==> src/rtl/pin_verifier_if.sv <==
// Bundles the swiper, keypad, PIN-table and session signals of pin_verifier.
//  slave  : the verifier's view (swiper/keypad/table data in, strobes and status out)
//  master : the environment's view (swiper, keypad, PIN table, transaction logic)
interface pin_verifier_if #(
   parameter int unsigned ADDR_W     = 5,
   parameter int unsigned ACC_W      = 16,
   parameter int unsigned PIN_DIGITS = 4
);
   // swiper
   logic                    card_scanned;
   logic [ADDR_W-1:0]       acc_addr;
   logic [ACC_W-1:0]        account_info;
   // keypad
   logic                    digit_valid;
   logic [3:0]              digit;
   logic                    digit_clear;
   // PIN table: read port returns {locked, pin}, write port sets the lock flag
   logic                    pin_rd_en;
   logic [ADDR_W-1:0]       pin_rd_addr;
   logic [4*PIN_DIGITS:0]   pin_rd_data;
   logic                    lock_wr_en;
   logic [ADDR_W-1:0]       lock_wr_addr;
   // session status
   logic                    session_valid;
   logic [ACC_W-1:0]        session_acc;
   logic                    auth_fail;
   logic                    card_locked;
   logic                    eject;
   logic [2:0]              tries_left;
   logic [2:0]              digits_in;

   modport slave (
      input  card_scanned, acc_addr, account_info,
      input  digit_valid, digit, digit_clear,
      input  pin_rd_data,
      output pin_rd_en, pin_rd_addr, lock_wr_en, lock_wr_addr,
      output session_valid, session_acc, auth_fail, card_locked, eject,
      output tries_left, digits_in
   );

   modport master (
      output card_scanned, acc_addr, account_info,
      output digit_valid, digit, digit_clear,
      output pin_rd_data,
      input  pin_rd_en, pin_rd_addr, lock_wr_en, lock_wr_addr,
      input  session_valid, session_acc, auth_fail, card_locked, eject,
      input  tries_left, digits_in
   );
endinterface

==> src/rtl/pin_verifier.sv <==
// PIN verification stage behind the card swiper.
// On a new card it reads {locked, pin} for the account, collects keypad digits,
// compares them with the stored PIN, locks the account after MAX_TRIES misses
// and grants or denies the session.
// Ports:
//  clk  : clock
//  rst  : synchronous active-high reset
//  bus  : pin_verifier_if.slave (swiper, keypad, PIN table, session status)
// Every output is registered.
module pin_verifier #(
   parameter int unsigned ADDR_W     = 5,
   parameter int unsigned ACC_W      = 16,
   parameter int unsigned PIN_DIGITS = 4,
   parameter int unsigned MAX_TRIES  = 3,
   parameter int unsigned TIMEOUT    = 1024
) (
   input  logic            clk,
   input  logic            rst,
   pin_verifier_if.slave   bus
);

   localparam int unsigned PIN_W = 4 * PIN_DIGITS;
   localparam int unsigned CNT_W = (TIMEOUT > 2) ? $clog2(TIMEOUT) : 1;

   typedef enum logic [2:0] {
      S_IDLE,
      S_FETCH,
      S_RDWAIT,
      S_ENTRY,
      S_CHECK,
      S_GRANTED,
      S_LOCKED,
      S_DONE
   } state_t;

   state_t               state_q, state_d;
   logic                 card_q;
   logic [ADDR_W-1:0]    addr_q, addr_d;
   logic [ACC_W-1:0]     acc_q, acc_d;
   logic [PIN_W-1:0]     pin_q, pin_d;
   logic [PIN_W-1:0]     entry_q, entry_d;
   logic [CNT_W-1:0]     cnt_q, cnt_d;
   logic [2:0]           digits_q, digits_d;
   logic [2:0]           tries_q, tries_d;
   logic                 pin_rd_en_q, pin_rd_en_d;
   logic                 lock_wr_en_q, lock_wr_en_d;
   logic                 session_valid_q, session_valid_d;
   logic [ACC_W-1:0]     session_acc_q, session_acc_d;
   logic                 auth_fail_q, auth_fail_d;
   logic                 card_locked_q, card_locked_d;
   logic                 eject_q, eject_d;

   logic                 digit_ok;

   assign digit_ok = bus.digit_valid && (bus.digit <= 4'd9);

   // State and output registers
   always_ff @(posedge clk) begin
      if (rst) begin
         state_q         <= S_IDLE;
         // Treat the card as already present so a card held through reset must be re-inserted
         card_q          <= 1'b1;
         addr_q          <= '0;
         acc_q           <= '0;
         pin_q           <= '0;
         entry_q         <= '0;
         cnt_q           <= '0;
         digits_q        <= '0;
         tries_q         <= 3'(MAX_TRIES);
         pin_rd_en_q     <= 1'b0;
         lock_wr_en_q    <= 1'b0;
         session_valid_q <= 1'b0;
         session_acc_q   <= '0;
         auth_fail_q     <= 1'b0;
         card_locked_q   <= 1'b0;
         eject_q         <= 1'b0;
      end else begin
         state_q         <= state_d;
         card_q          <= bus.card_scanned;
         addr_q          <= addr_d;
         acc_q           <= acc_d;
         pin_q           <= pin_d;
         entry_q         <= entry_d;
         cnt_q           <= cnt_d;
         digits_q        <= digits_d;
         tries_q         <= tries_d;
         pin_rd_en_q     <= pin_rd_en_d;
         lock_wr_en_q    <= lock_wr_en_d;
         session_valid_q <= session_valid_d;
         session_acc_q   <= session_acc_d;
         auth_fail_q     <= auth_fail_d;
         card_locked_q   <= card_locked_d;
         eject_q         <= eject_d;
      end
   end

   // Next state and next output values
   always_comb begin
      state_d         = state_q;
      addr_d          = addr_q;
      acc_d           = acc_q;
      pin_d           = pin_q;
      entry_d         = entry_q;
      cnt_d           = cnt_q;
      digits_d        = digits_q;
      tries_d         = tries_q;
      pin_rd_en_d     = 1'b0;
      lock_wr_en_d    = 1'b0;
      session_valid_d = session_valid_q;
      session_acc_d   = session_acc_q;
      auth_fail_d     = 1'b0;
      card_locked_d   = card_locked_q;
      eject_d         = 1'b0;

      case (state_q)
         S_IDLE: begin
            if (bus.card_scanned && !card_q) begin
               addr_d      = bus.acc_addr;
               acc_d       = bus.account_info;
               pin_rd_en_d = 1'b1;
               state_d     = S_FETCH;
            end
         end

         S_FETCH: begin
            state_d = S_RDWAIT;
         end

         S_RDWAIT: begin
            pin_d = bus.pin_rd_data[PIN_W-1:0];
            if (bus.pin_rd_data[PIN_W]) begin
               card_locked_d = 1'b1;
               eject_d       = 1'b1;
               state_d       = S_LOCKED;
            end else begin
               tries_d  = 3'(MAX_TRIES);
               digits_d = '0;
               entry_d  = '0;
               cnt_d    = '0;
               state_d  = S_ENTRY;
            end
         end

         S_ENTRY: begin
            if (bus.digit_clear) begin
               digits_d = '0;
               entry_d  = '0;
               cnt_d    = '0;
            end else if (digit_ok) begin
               // First digit ends up in the MSBs once all digits have been shifted in
               entry_d  = (entry_q << 4) | PIN_W'(bus.digit);
               digits_d = digits_q + 3'd1;
               cnt_d    = '0;
               if (digits_q == 3'(PIN_DIGITS - 1)) begin
                  state_d = S_CHECK;
               end
            end else if (cnt_q == CNT_W'(TIMEOUT - 1)) begin
               eject_d = 1'b1;
               state_d = S_DONE;
            end else begin
               cnt_d = cnt_q + CNT_W'(1);
            end
         end

         S_CHECK: begin
            if (entry_q == pin_q) begin
               session_valid_d = 1'b1;
               session_acc_d   = acc_q;
               state_d         = S_GRANTED;
            end else if (tries_q == 3'd1) begin
               tries_d       = '0;
               lock_wr_en_d  = 1'b1;
               eject_d       = 1'b1;
               card_locked_d = 1'b1;
               state_d       = S_LOCKED;
            end else begin
               tries_d     = tries_q - 3'd1;
               auth_fail_d = 1'b1;
               digits_d    = '0;
               entry_d     = '0;
               cnt_d       = '0;
               state_d     = S_ENTRY;
            end
         end

         S_GRANTED, S_LOCKED, S_DONE: begin
            state_d = state_q;
         end

         default: begin
            state_d = S_IDLE;
         end
      endcase

      // Card removal wins over everything decided above, including a pending lock
      if ((state_q != S_IDLE) && !bus.card_scanned) begin
         state_d         = S_IDLE;
         pin_rd_en_d     = 1'b0;
         lock_wr_en_d    = 1'b0;
         auth_fail_d     = 1'b0;
         eject_d         = 1'b0;
         session_valid_d = 1'b0;
         session_acc_d   = '0;
         card_locked_d   = 1'b0;
         digits_d        = '0;
         tries_d         = 3'(MAX_TRIES);
         cnt_d           = '0;
      end
   end

   assign bus.pin_rd_en     = pin_rd_en_q;
   assign bus.pin_rd_addr   = addr_q;
   assign bus.lock_wr_en    = lock_wr_en_q;
   assign bus.lock_wr_addr  = addr_q;
   assign bus.session_valid = session_valid_q;
   assign bus.session_acc   = session_acc_q;
   assign bus.auth_fail     = auth_fail_q;
   assign bus.card_locked   = card_locked_q;
   assign bus.eject         = eject_q;
   assign bus.tries_left    = tries_q;
   assign bus.digits_in     = digits_q;

endmodule
==> src/flat_wrapper.sv <==
// flat-port wrapper written by rule: the top's interface ports become plain ports
module pin_verifier_flat 
#(
   parameter int unsigned ADDR_W     = 5,
   parameter int unsigned ACC_W      = 16,
   parameter int unsigned PIN_DIGITS = 4,
   parameter int unsigned MAX_TRIES  = 3,
   parameter int unsigned TIMEOUT    = 1024
)
  (clk, rst, bus_card_scanned, bus_acc_addr, bus_account_info, bus_digit_valid, bus_digit, bus_digit_clear, bus_pin_rd_data, bus_pin_rd_en, bus_pin_rd_addr, bus_lock_wr_en, bus_lock_wr_addr, bus_session_valid, bus_session_acc, bus_auth_fail, bus_card_locked, bus_eject, bus_tries_left, bus_digits_in);
  pin_verifier_if #(.ADDR_W(ADDR_W), .ACC_W(ACC_W), .PIN_DIGITS(PIN_DIGITS)) bus_i ();
  input  logic clk;
  input  logic rst;
  input wire logic [$bits(bus_i.card_scanned)-1:0] bus_card_scanned;
  input wire logic [$bits(bus_i.acc_addr)-1:0] bus_acc_addr;
  input wire logic [$bits(bus_i.account_info)-1:0] bus_account_info;
  input wire logic [$bits(bus_i.digit_valid)-1:0] bus_digit_valid;
  input wire logic [$bits(bus_i.digit)-1:0] bus_digit;
  input wire logic [$bits(bus_i.digit_clear)-1:0] bus_digit_clear;
  input wire logic [$bits(bus_i.pin_rd_data)-1:0] bus_pin_rd_data;
  output wire logic [$bits(bus_i.pin_rd_en)-1:0] bus_pin_rd_en;
  output wire logic [$bits(bus_i.pin_rd_addr)-1:0] bus_pin_rd_addr;
  output wire logic [$bits(bus_i.lock_wr_en)-1:0] bus_lock_wr_en;
  output wire logic [$bits(bus_i.lock_wr_addr)-1:0] bus_lock_wr_addr;
  output wire logic [$bits(bus_i.session_valid)-1:0] bus_session_valid;
  output wire logic [$bits(bus_i.session_acc)-1:0] bus_session_acc;
  output wire logic [$bits(bus_i.auth_fail)-1:0] bus_auth_fail;
  output wire logic [$bits(bus_i.card_locked)-1:0] bus_card_locked;
  output wire logic [$bits(bus_i.eject)-1:0] bus_eject;
  output wire logic [$bits(bus_i.tries_left)-1:0] bus_tries_left;
  output wire logic [$bits(bus_i.digits_in)-1:0] bus_digits_in;
  assign bus_i.card_scanned = bus_card_scanned;
  assign bus_i.acc_addr = bus_acc_addr;
  assign bus_i.account_info = bus_account_info;
  assign bus_i.digit_valid = bus_digit_valid;
  assign bus_i.digit = bus_digit;
  assign bus_i.digit_clear = bus_digit_clear;
  assign bus_i.pin_rd_data = bus_pin_rd_data;
  assign bus_pin_rd_en = bus_i.pin_rd_en;
  assign bus_pin_rd_addr = bus_i.pin_rd_addr;
  assign bus_lock_wr_en = bus_i.lock_wr_en;
  assign bus_lock_wr_addr = bus_i.lock_wr_addr;
  assign bus_session_valid = bus_i.session_valid;
  assign bus_session_acc = bus_i.session_acc;
  assign bus_auth_fail = bus_i.auth_fail;
  assign bus_card_locked = bus_i.card_locked;
  assign bus_eject = bus_i.eject;
  assign bus_tries_left = bus_i.tries_left;
  assign bus_digits_in = bus_i.digits_in;
  pin_verifier #(.ADDR_W(ADDR_W), .ACC_W(ACC_W), .PIN_DIGITS(PIN_DIGITS), .MAX_TRIES(MAX_TRIES), .TIMEOUT(TIMEOUT)) u_core (.clk(clk), .rst(rst), .bus(bus_i));
endmodule
==> config.mk <==
export PLATFORM = ihp-sg13g2
export DESIGN_NAME = pin_verifier_flat
export DESIGN_NICKNAME = d
export VERILOG_FILES = /design/src/rtl/pin_verifier_if.sv /design/src/rtl/pin_verifier.sv /design/src/flat_wrapper.sv
export SDC_FILE = /design/constraint.sdc
export NUM_CORES = 1
export LEC_CHECK = 0
export BUFFER_PORTS_ARGS = -buffer_cell sg13g2_buf_4
export CORE_MARGIN = 20
export CORE_UTILIZATION = 30
export DETAILED_ROUTE_END_ITERATION = 8
export SETUP_SLACK_MARGIN = 0.15
export SYNTH_ARGS = -nofsm -noshare
export SYNTH_HDL_FRONTEND = slang
export SYNTH_SLANG_ARGS = --single-unit
==> constraint.sdc <==
create_clock -name clk -period 1.9 [get_ports clk]
set_input_delay 0.38 -clock clk [delete_from_list [all_inputs] [get_ports clk]]
set_output_delay 0.38 -clock clk [all_outputs]
set_load 0.01 [all_outputs]
### After elaboration in Yosys (flattened, before gate mapping)

Cells that the tools add are included.

| cells by class | value |
|---|---|
| add/sub/neg operators | 3 |
| magnitude comparators | 1 |
| equal/unequal tests | 22 |
| multiplexer cells | 45 |
| bitwise logic cells | 4 |
| reductions and logical operators | 21 |

Operators with widths:

| operator | number |
|---|---|
| $mux 16 | 5 |
| $mux 10 | 6 |
| $mux 3 | 16 |
| $pmux 16 s3 | 1 |
| $pmux 10 s3 | 1 |
| $eq 16x16->1 | 1 |
| $or 16x4->16 | 1 |
| $pmux 3 s5 | 1 |
| $reduce_and 5->1 | 3 |
| $eq 3x3->1 const B | 4 |
| $mux 1 | 11 |
| $add 10x1->10 const B | 1 |
| $eq 10x10->1 const B | 1 |
| $ne 2x2->1 const B | 5 |
| $eq 3x2->1 const B | 3 |
| $pmux 3 s3 | 1 |
| $reduce_or 3->1 | 3 |
| $eq 3x1->1 const B | 2 |
| $pmux 3 s2 | 1 |
| $reduce_bool 3->1 | 2 |
| $le 4x4->1 const B | 1 |
| $ne 2x1->1 const B | 2 |
| $ne 4x3->1 const B | 1 |
| $reduce_and 2->1 | 2 |
| other kinds (16) | 21 |

| word-level totals | value |
|---|---|
| bits in registers | 95 |
| input bits | 47 |
| output and inout bits | 38 |

### Longest topological paths before layout

Gate-level depths: netlist (run 1).

| logic depth | value |
|---|---|
| depth in word-level cells | 5 |
| depth in mapped cells | 9 |

### Worst setup path before layout (run 1)

OpenSTA, ideal clock, no wires.

| path | value |
|---|---|
| path kind | input -> register |
| start point | input bus_digit[2] |
| end point | register u_core.entry_q[10] |
| setup time | 0.126 ns |
| arrival | 1.232 ns |
| data required time | 1.774 ns |
| path slack | 0.542 ns |
| stages | 7 |
| path buffers | 2 |
| path through | o21ai_1 nand2_1 a221oi_1 buf_4 buf_4 nand3_1 a21oi_2 |

| on the way | value |
|---|---|
| cells in the longest elaborated chain, start to end | 4 |

RTL lines:

| what | line | RTL |
|---|---|---|
| start: declaration | flat_wrapper.sv:18 | `input wire logic [$bits(bus_i.digit)-1:0] bus_digit;` |
| $le 4x4->1 | pin_verifier.sv:55 | `assign digit_ok = bus.digit_valid && (bus.digit <= 4'd9);` |
| $logic_and 1x1->1 | pin_verifier.sv:55 |  |
| $ne 3x2->1 (no source line) | -- |  |
| $reduce_and 5->1 (no source line) | -- |  |
| end signal: assignment | pin_verifier.sv:83 | `entry_q <= entry_d;` |
| end: declaration | pin_verifier.sv:41 | `logic [PIN_W-1:0] entry_q, entry_d;` |

Every way passes these cells.
A chain may end at the register's enable or synchronous reset.

### Final worst setup path (run 1)

| path | value |
|---|---|
| start point | register u_core.state_q[1] |
| end point | register u_core.cnt_q[3] |

| on the way | value |
|---|---|
| cells in the longest elaborated chain, start to end | 3 |

RTL lines:

| what | line | RTL |
|---|---|---|
| start: declaration | pin_verifier.sv:36 | `state_t state_q, state_d;` |
| start signal: assignment | pin_verifier.sv:78 | `state_q <= state_d;` |
| $eq 3x2->1 (tied with other cells) | pin_verifier.sv:115 | `case (state_q)` |
| $ne 4x3->1 (no source line) (tied with other cells) | -- |  |
| $reduce_and 5->1 (no source line) or $reduce_or 2->1 (tied branches) | -- |  |
| end signal: assignment | pin_verifier.sv:84 | `cnt_q <= cnt_d;` |
| end: declaration | pin_verifier.sv:42 | `logic [CNT_W-1:0] cnt_q, cnt_d;` |

Several ways; a longest one is shown, not always the timed one.

==> flow_summary_export.csv, run 1 <==
group,metric,value,unit
synthesis,synth-simple-area-share,0.2185,
clock_network,cts.clk_slew.worst_paths,0.03,ns
clock_network,cts_root_buf,"buf_8",
floorplanning,initial_core_util,0.3127,
synthesis,synth_area_leader_cell,"dfrbpq_1",
clock_network,htreeDepth,4,
placement,gp_congestion,0.5264,
critical_path,path_class,"flip-flop to flip-flop",
pwr,p_per_area,515.5,nW/µm²
route,viasPerCell,5.362,
sta,worst_slew_pin_slew,0.2802,ns
route,drt-initial-drc-count,147,
synthesis,synth_comb_area_leader,"simple AND/OR/NAND/NOR gates",
global_route,antenna_found_initial,0,
hold_path,min_path_type,"primary input to flip-flop",
floorplanning,num_rows,43,
sta,finClkSkew,0.01320,ns
clock_network,holdBufCountCts,0,
flow_run,cap_violations,0,
synthesis,synth_top_area_frac,0.5435,
pwr,leakage,1074,nW
route,avgRoutedWirePerCell,22.85,µm
synthesis,synth-main-ff-cell,"dfrbpq_1",
placement,io_buffers,84,
placement,dpl.hpwl,12910,µm
sta,slew-limit-headroom,0.8883,
sta,rsz0062_at_grt,"no",
run_status,violations,"max-fanout violations",
floorplanning,die_h,208.9,µm
sta,finalHoldViolCount,0,
floorplanning,taps,0,
final_layout,drive_above_1_share,0.1616,
final_layout,final_util,0.4062,
sta,final.setup.tns,0,ns
synthesis,yosys-top-cells-area,"dfrbpq_1 54%, nand2_1 9.0%, a21oi_1 8.1%, nand2b_1 4.0%, xnor2_1 2.9%",
synthesis,synth_cells,519,
synthesis,yosysWarnings,1,
route,drtPass1Iterations,4,
global_route,grtUsageTotal,0.05252,
floorplanning,io_pins,85,
critical_path,critical_path_required,2.08,ns
critical_path,arrival,1.72,ns
synthesis,synth_cell_types,33,
synthesis,synth_mux_area_frac,0.002119,
sta,period_share,0.8115,
critical_path,critPathLaunchType,"flip-flop",
synthesis,yosysSeqAreaShare,0.5435,
floorplanning,die_x,208.9,µm
global_route,first_global_vias,4040,
pwr,vdd_drop_max,8.389,mV
route,route.detailed.drc,0,
clock_network,cts_sinks,95,
final_layout,final_nets,766,
final_layout,area_delta_synth_final,29.92,%
final_layout,final_area,11120,µm²
synthesis,synth_compound_area_frac,0.1445,
synthesis,synth_most_common_cell,"nand2_1",
synthesis,synthTopCellsByCount,"106 x nand2_1, 95 x dfrbpq_1, 76 x a21oi_1",
clock_network,insertion_delay,0.31,ns
route,vias,3850,
final_layout,antenna_cells,0,
placement,place_area,10350,µm²
sta,max_freq,0.6485,GHz
synthesis,syn_avg_cell_area,16.50,µm²
final_layout,n_fill_cell,1721,
global_route,grt_overflow,0,
sta,fanout_violations,1,
route,routed_wl,16400,µm
clock_network,cts_made_buffers,17,
clock_network,clock_path_buffers,2,
sta,final_max_slew_viol_count,0,
clock_network,tritoncts,"done",
floorplanning,die-area,43660,µm²
clock_network,cts_resized,0,
floorplanning,coreArea,27380,µm²
critical_path,worstSetupEndpointType,"flip-flop",
sta,min_period,1.542,ns
synthesis,synth-xor-area-share,0.03052,
global_route,grt_first_pass_wirelength,26290,µm
sta,setup_viol,0,
synthesis,ys_ff_latch,95,
global_route,grt_max_degree,17,
synthesis,syn-cell-area,8562,µm²
critical_path,crit_fanout,8,
run_status,status,"complete, but fails checks",
route,ant_nets,0,
-- final cells by class --
type | instances | area (µm²) | area share
Multi-Input combinational cell | 365 | 3387 | 0.3045
Inverter | 14 | 76.20 | 0.006850
Tie cell | 95 | 689.5 | 0.06198
Timing Repair Buffer | 131 | 1562 | 0.1404
Clock inverter | 1 | 5.443 | 0.0004893
Sequential cell | 95 | 4654 | 0.4184
Clock buffer | 17 | 749.3 | 0.06736
-- layer usage --
metal	vias to the layer above	GRT usage	wire length [µm]
Metal2	1702	0.1265	8682
Metal5	-	0	0
Metal4	0	0	102
Metal1	2119	-	-
Metal3	29	0.08767	7620
-- path summary, 6_finish.rpt --
check / slack (ns) / from / cells after the start / to
max: 0.36 / u_core.state_q[1] / 7 / u_core.cnt_q[3]
min: 0.24 / bus_account_info[4] / 3 / u_core.acc_q[4]
max reg2reg: 0.36 / u_core.state_q[1] / 7 / u_core.cnt_q[3]
min reg2reg: 0.29 / u_core.acc_q[13] / 2 / u_core.bus.session_acc[13]
-- through the flow --
| stage | instances | total power [W] | hold slack (ns) | worst slack [ns] |
|---|---|---|---|---|
| floorplan | 613 | 0.003638 | 0.2732 | 0.5419 |
| global placement | 698 | 0.003877 | 0.2763 | 0.3033 |
| detailed placement | 698 | 0.003890 | 0.2824 | 0.2127 |
| CTS | 716 | 0.005779 | 0.2272 | 0.2997 |
| global route | 718 | 0.005978 | 0.2057 | 0.2102 |
| finish | 718 | 0.005735 | 0.2446 | 0.3581 |
-- power breakdown --
part,internal [W],switching (W)
Clock,0.00126,0.000602
Combinational,0.000386,0.000546
Sequential,0.00288,0.0000620
-- sequential cells by signal, indices dropped and copies added, names as in the netlist --
signal / cells
u_core.bus.session_valid: 1
u_core.entry_q: 16
u_core.bus.session_acc: 16
u_core.cnt_q: 10
u_core.pin_q: 16
u_core.bus.lock_wr_en: 1
u_core.bus.pin_rd_en: 1
u_core.bus.card_locked: 1
u_core.bus.eject: 1
u_core.state_q: 3
u_core.acc_q: 16
u_core.bus.auth_fail: 1
u_core.bus.lock_wr_addr: 5
u_core.bus.digits_in: 3
u_core.bus.tries_left: 3
u_core.card_q: 1
-- cells by family after synthesis --
| group | count (synthesis) |
|---|---|
| and+or+nand+nor | 222 |
| other | 1 |
| AOI/OAI and AO/OA | 124 |
| xor gates and xnor gates | 18 |
| DFF | 95 |
| muxes | 1 |
| buffers and inverters | 58 |
-- what timing repair did --
action | 4_1_cts | 5_1_grt
endpoints found under the hold margin | 0 | 0
setup endpoints to repair | 0 | 8
setup buffers | 0 | 2
-- worst max-delay path: stages, from the launching register on --
cell and delay (ns):
dfrbpq_1 0.24, nand3b_1 0.19, nor2_1 0.28, and2_1 0.22, buf_1 0.19, nand2_1 0.10
nand3_1 0.06, and3_1 0.12
-- cell usage in the layout (no fill, tap or decap), types with 4 or more instances in the layout --
master / synthesis / routed
nand2_1: 106 / 106
dfrbpq_1: 95 / 95
tiehi: 1 / 95
buf_4: 4 / 84
a21oi_1: 76 / 76
buf_1: 31 / 46
nand2b_1: 38 / 38
o21ai_1: 26 / 26
nand3_1: 25 / 25
xnor2_1: 17 / 17
buf_16: 0 / 16
nor2_1: 15 / 15
inv_1: 14 / 15
a21oi_2: 12 / 12
and2_1: 9 / 9
a221oi_1: 7 / 7
nand4_1: 6 / 6
nor3_1: 5 / 5
nand3b_1: 4 / 4
No activity file was read; power rests on OpenSTA's default activity.
==> run 2: changes to the inputs <==
- clock period: 1.9 -> 1.55 ns (I/O delays scaled with it)
==> flow_summary_export.csv, run 2 (synthesized netlist as in run 1, its figures left out) <==
group,metric,value,unit
run_status,status,"complete, but fails checks",
run_status,violations,"max-fanout violations",
global_route,antenna_found_initial,0,
sta,setup_viol,0,
route,route.detailed.drc,0,
sta,worst_slew_pin_slew,0.4208,ns
final_layout,area_delta_synth_final,35.05,%
placement,dp.cells,702,
clock_network,cts.clk_slew.worst_paths,0.03,ns
floorplanning,num_rows,43,
pwr,p_int,0.005768,W
sta,min_period,1.355,ns
final_layout,drive_above_1_share,0.2251,
route,drt-initial-drc-count,110,
flow_run,cap_violations,0,
placement,dpl.hpwl,13030,µm
pwr,p_per_area,631.5,nW/µm²
sta,period_share,0.8739,
route,drtPass1Iterations,4,
route,vias,3932,
critical_path,arrival,1.54,ns
placement,gp_congestion,0.5331,
critical_path,worstSetupEndpointType,"flip-flop",
critical_path,path_buf_inv,2,
placement,io_buffers,84,
route,avgRoutedWirePerCell,22.92,µm
final_layout,final_area,11560,µm²
final_layout,n_fill_cell,1678,
route,ant_nets,0,
critical_path,critical_path_required,1.73,ns
floorplanning,coreArea,27380,µm²
clock_network,cts_root_buf,"buf_8",
pwr,power_frac_clock,0.312,
critical_path,crit_fanout,8,
global_route,grt_overflow,0,
critical_path,path_class,"flip-flop to flip-flop",
sta,final.setup.tns,0,ns
final_layout,antenna_cells,0,
clock_network,cts_sinks,95,
final_layout,final_util,0.4222,
critical_path,critPathLaunchType,"flip-flop",
critical_path,max_stage_delay,0.22,ns
critical_path,worstPathCellList,"xnor2_1 > nand4_1 > nor4_2 > buf_2 > a21oi_2 > buf_8 > o21ai_1 > and2_1",
critical_path,crit_family,"simple AND/OR/NAND/NOR gates",
pwr,p_seq_frac,0.495,
floorplanning,io_pins,85,
floorplanning,die_x,208.9,µm
clock_network,cts_made_buffers,17,
hold_path,min_path_type,"primary input to flip-flop",
global_route,first_global_vias,4147,
sta,slew-limit-headroom,0.8322,
sta,max_freq,0.7382,GHz
clock_network,tritoncts,"done",
sta,final_max_slew_viol_count,0,
floorplanning,taps,0,
final_layout,fin_cells,733,
critical_path,slowest_stage,"dfrbpq_1",
final_layout,most-common-layout-cells,"102 x nand2_1, 95 x tiehi, 92 x dfrbpq_1, 89 x buf_4, 69 x a21oi_1",
clock_network,insertion_delay,0.30,ns
final_layout,final_nets,781,
pwr,comb_power_share,0.193,
sta,rsz0062_at_grt,"yes",
sta,finalHoldViolCount,0,
pwr,swShare,0.2099,
final_layout,mostFrequentLayoutCell,"nand2_1",
floorplanning,initial_core_util,0.3127,
sta,finClkSkew,0.01104,ns
sta,fanout_violations,1,
global_route,grtUsageTotal,0.05230,
floorplanning,die-area,43660,µm²
global_route,grt_first_pass_wirelength,26270,µm
clock_network,htreeDepth,4,
floorplanning,die_h,208.9,µm
global_route,grt_max_degree,17,
pwr,power.switching,0.001533,W
pwr,vdd_drop_max,9.073,mV
route,routed_wl,16800,µm
pwr,leakage,1059,nW
placement,place_area,10440,µm²
route,viasPerCell,5.364,
clock_network,clock_path_buffers,2,
## run 2: final cells by class
| class | count | area [µm²] | area share |
|---|---|---|---|
| clock buffer | 17 | 749.3 | 0.06480 |
| tie | 95 | 689.5 | 0.05963 |
| clock inverter | 1 | 5.443 | 0.0004707 |
| inverter | 14 | 76.20 | 0.006590 |
| timing repair buffer | 146 | 1914 | 0.1655 |
| multi-input combinational | 365 | 3469 | 0.3000 |
| sequential | 95 | 4659 | 0.4029 |
## run 2: worst paths after layout
kind                          start                         to  cells after the start  slack (ns)
setup / recovery  u_core.entry_q[3]            u_core.cnt_q[0]                      8        0.20
hold / removal                  rst           u_core.acc_q[13]                      2        0.17
hold reg to reg     u_core.acc_q[6]  u_core.bus.session_acc[6]                      2        0.29
setup reg to reg  u_core.entry_q[3]            u_core.cnt_q[0]                      8        0.20
## run 2: power by group through the flow
stage	logic [W]	clock network, W	registers [W]
after global placement	0.00116	0	0.00363
after global routing	0.00156	0.00242	0.00362
after floorplan	0.000858	0	0.00360
final	0.00141	0.00228	0.00361
after CTS	0.00121	0.00233	0.00361
after detailed placement	0.00117	0	0.00364
## run 2: through the flow
step	total power [W]	hold WS (ns)	setup slack (ns)
after floorplan	0.004460	0.2732	0.2565
after global placement	0.004796	0.2760	0.008791
after detailed placement	0.004802	0.2807	0.01592
after CTS	0.007152	0.1556	0.1632
after global routing	0.007610	0.1328	0.06036
final	0.007302	0.1662	0.1954
## run 2: per-layer routing
layer   up-vias  track usage  wire length [µm]
Metal1     2145            -                 -
Metal3       49      0.08976              7667
Metal2     1738       0.1228              8902
Metal4        0            0               227
Metal5        -            0                 0
## run 2: repair_timing
action                                  4_1_cts  5_1_grt
pin swaps                                     3       15
setup buffers                                 4        9
gates resized for setup                       7       43
endpoints found under the setup margin       37       42
hold buffers                                  0        0
hold endpoints to repair                      0        0
## run 2: worst reg2reg max path, stage by stage, from the launching register on
cell	delay, ns
dfrbpq_1	0.22
xnor2_1	0.11
nand4_1	0.15
nor4_2	0.21
buf_2	0.17
a21oi_2	0.10
buf_8	0.11
o21ai_1	0.08
and2_1	0.09
==> run 3: changes to the inputs <==
- PLACE_DENSITY_LB_ADDON: default -> 0.05
==> flow_summary_export.csv, run 3 (synthesized netlist as in run 1, its figures left out) <==
group,metric,value,unit
clock_network,insertion_delay,0.31,ns
global_route,grt_overflow,0,
sta,max_freq,0.6996,GHz
critical_path,worstReg2RegStart,"u_core.pin_q[1]",
route,drt-initial-drc-count,125,
placement,gp_congestion,0.5304,
pwr,vdd_drop_max,6.067,mV
floorplanning,die_x,208.9,µm
clock_network,clock_path_buffers,2,
global_route,grt_first_pass_wirelength,27430,µm
clock_network,cts_root_buf,"buf_8",
clock_network,holdBufCountCts,0,
floorplanning,die-area,43660,µm²
clock_network,htreeDepth,4,
pwr,p_per_area,636.7,nW/µm²
sta,slew-limit-headroom,0.8945,
final_layout,area_delta_synth_final,36.39,%
clock_network,tritoncts,"done",
hold_path,worstHoldStart,"bus_acc_addr[4]",
route,vias,3917,
route,routed_wl,17360,µm
final_layout,mostFrequentLayoutCell,"tiehi",
critical_path,arrival,1.61,ns
sta,rsz0062_at_grt,"yes",
route,viasPerCell,5.293,
sta,final_max_slew_viol_count,0,
sta,finClkSkew,0.007840,ns
flow_run,cap_violations,0,
final_layout,antenna_cells,0,
floorplanning,initial_core_util,0.3127,
pwr,leakage,1048,nW
global_route,grt_max_degree,17,
sta,worst_slew_pin_slew,0.2645,ns
sta,final.setup.tns,0,ns
sta,setup_viol,0,
final_layout,fin_cells,740,
placement,dpl.hpwl,13690,µm
run_status,violations,"max-fanout violations",
final_layout,drive_above_1_share,0.2527,
route,route.detailed.drc,0,
global_route,antenna_found_initial,0,
critical_path,path_class,"flip-flop to flip-flop",
placement,dp.cells,713,
floorplanning,io_pins,85,
global_route,first_global_vias,4220,
floorplanning,num_rows,43,
clock_network,cts_sinks,95,
global_route,grtUsageTotal,0.05520,
critical_path,worstSetupEndpointType,"flip-flop",
hold_path,min_path_type,"primary input to flip-flop",
clock_network,cts.clk_slew.worst_paths,0.03,ns
floorplanning,coreArea,27380,µm²
floorplanning,taps,0,
placement,io_buffers,84,
route,drtPass1Iterations,4,
final_layout,final_nets,788,
final_layout,most-common-layout-cells,"95 x tiehi, 92 x nand2_1, 87 x buf_4, 84 x dfrbpq_1, 63 x a21oi_1",
critical_path,critPathLaunchType,"flip-flop",
sta,period_share,0.9222,
critical_path,crit_fanout,6,
critical_path,crit_start,"u_core.pin_q[1]",
run_status,status,"complete, but fails checks",
route,ant_nets,0,
sta,fanout_violations,1,
sta,finalHoldViolCount,0,
route,avgRoutedWirePerCell,23.46,µm
clock_network,cts_made_buffers,17,
critical_path,critical_path_required,1.73,ns
floorplanning,die_h,208.9,µm
sta,min_period,1.429,ns
## run 3: worst paths after layout
path | endpoint | cells past startpoint | slack [ns]
hold / removal | u_core.bus.lock_wr_addr[4] | 3 | 0.17
hold reg to reg | u_core.bus.session_acc[15] | 2 | 0.29
setup reg to reg | u_core.entry_q[5] | 9 | 0.12
setup / recovery | u_core.entry_q[5] | 9 | 0.12
## run 3: per-stage QoR
stage / setup WS [ns] / util / hold slack, ns / power (W) / instance area, µm²
floorplan: 0.2565 / - / 0.2732 / 0.004460 / 9244
global placement: 0.03007 / 0.3843 / 0.2839 / 0.004853 / 10520
detailed placement: 0.03841 / 0.3843 / 0.2852 / 0.004848 / 10520
CTS: 0.1320 / 0.4143 / 0.1394 / 0.007253 / 11350
global route: 0.02483 / 0.4264 / 0.1442 / 0.007771 / 11680
finish: 0.1206 / 0.4264 / 0.1745 / 0.007435 / 11680
## run 3: layer usage
layer | track usage | vias up | routed length, µm
Metal1 | - | 2163 | -
Metal2 | 0.1320 | 1727 | 9285
Metal3 | 0.09286 | 25 | 7951
Metal4 | 0 | 2 | 90
Metal5 | 0 | - | 34
## run 3: repair_timing
action / CTS / global route
setup buffers: 5 / 4
pin swaps: 6 / 30
gates cloned: 0 / 0
setup endpoints to repair: 38 / 70
resized for setup: 14 / 57
## run 3: worst max-delay path, stage by stage, from the launching register on
cell      delay, ns
dfrbpq_1       0.20
xnor2_1        0.10
nand4_1        0.18
nor4_2         0.24
buf_1          0.12
a221oi_1       0.08
buf_4          0.14
buf_2          0.09
nand2b_1       0.10
a21oi_2        0.06
## run 3: report_power, final
part | switching (W) | total [W] | internal, W
clock | 0.000738 | 0.00229 | 0.00155
combinational | 0.000770 | 0.00153 | 0.000759
sequential | 0.0000872 | 0.00362 | 0.00353
total | 0.00160 | 0.00743 | 0.00584
## run 3: layout make-up
type | count | area, µm²
Sequential cell | 95 | 4674
Timing Repair Buffer | 153 | 1943
Tie cell | 95 | 689.5
Fill cell | 1708 | 15710
Multi-Input combinational cell | 365 | 3540
Inverter | 14 | 76.20
Clock inverter | 1 | 5.443
Clock buffer | 17 | 749.3
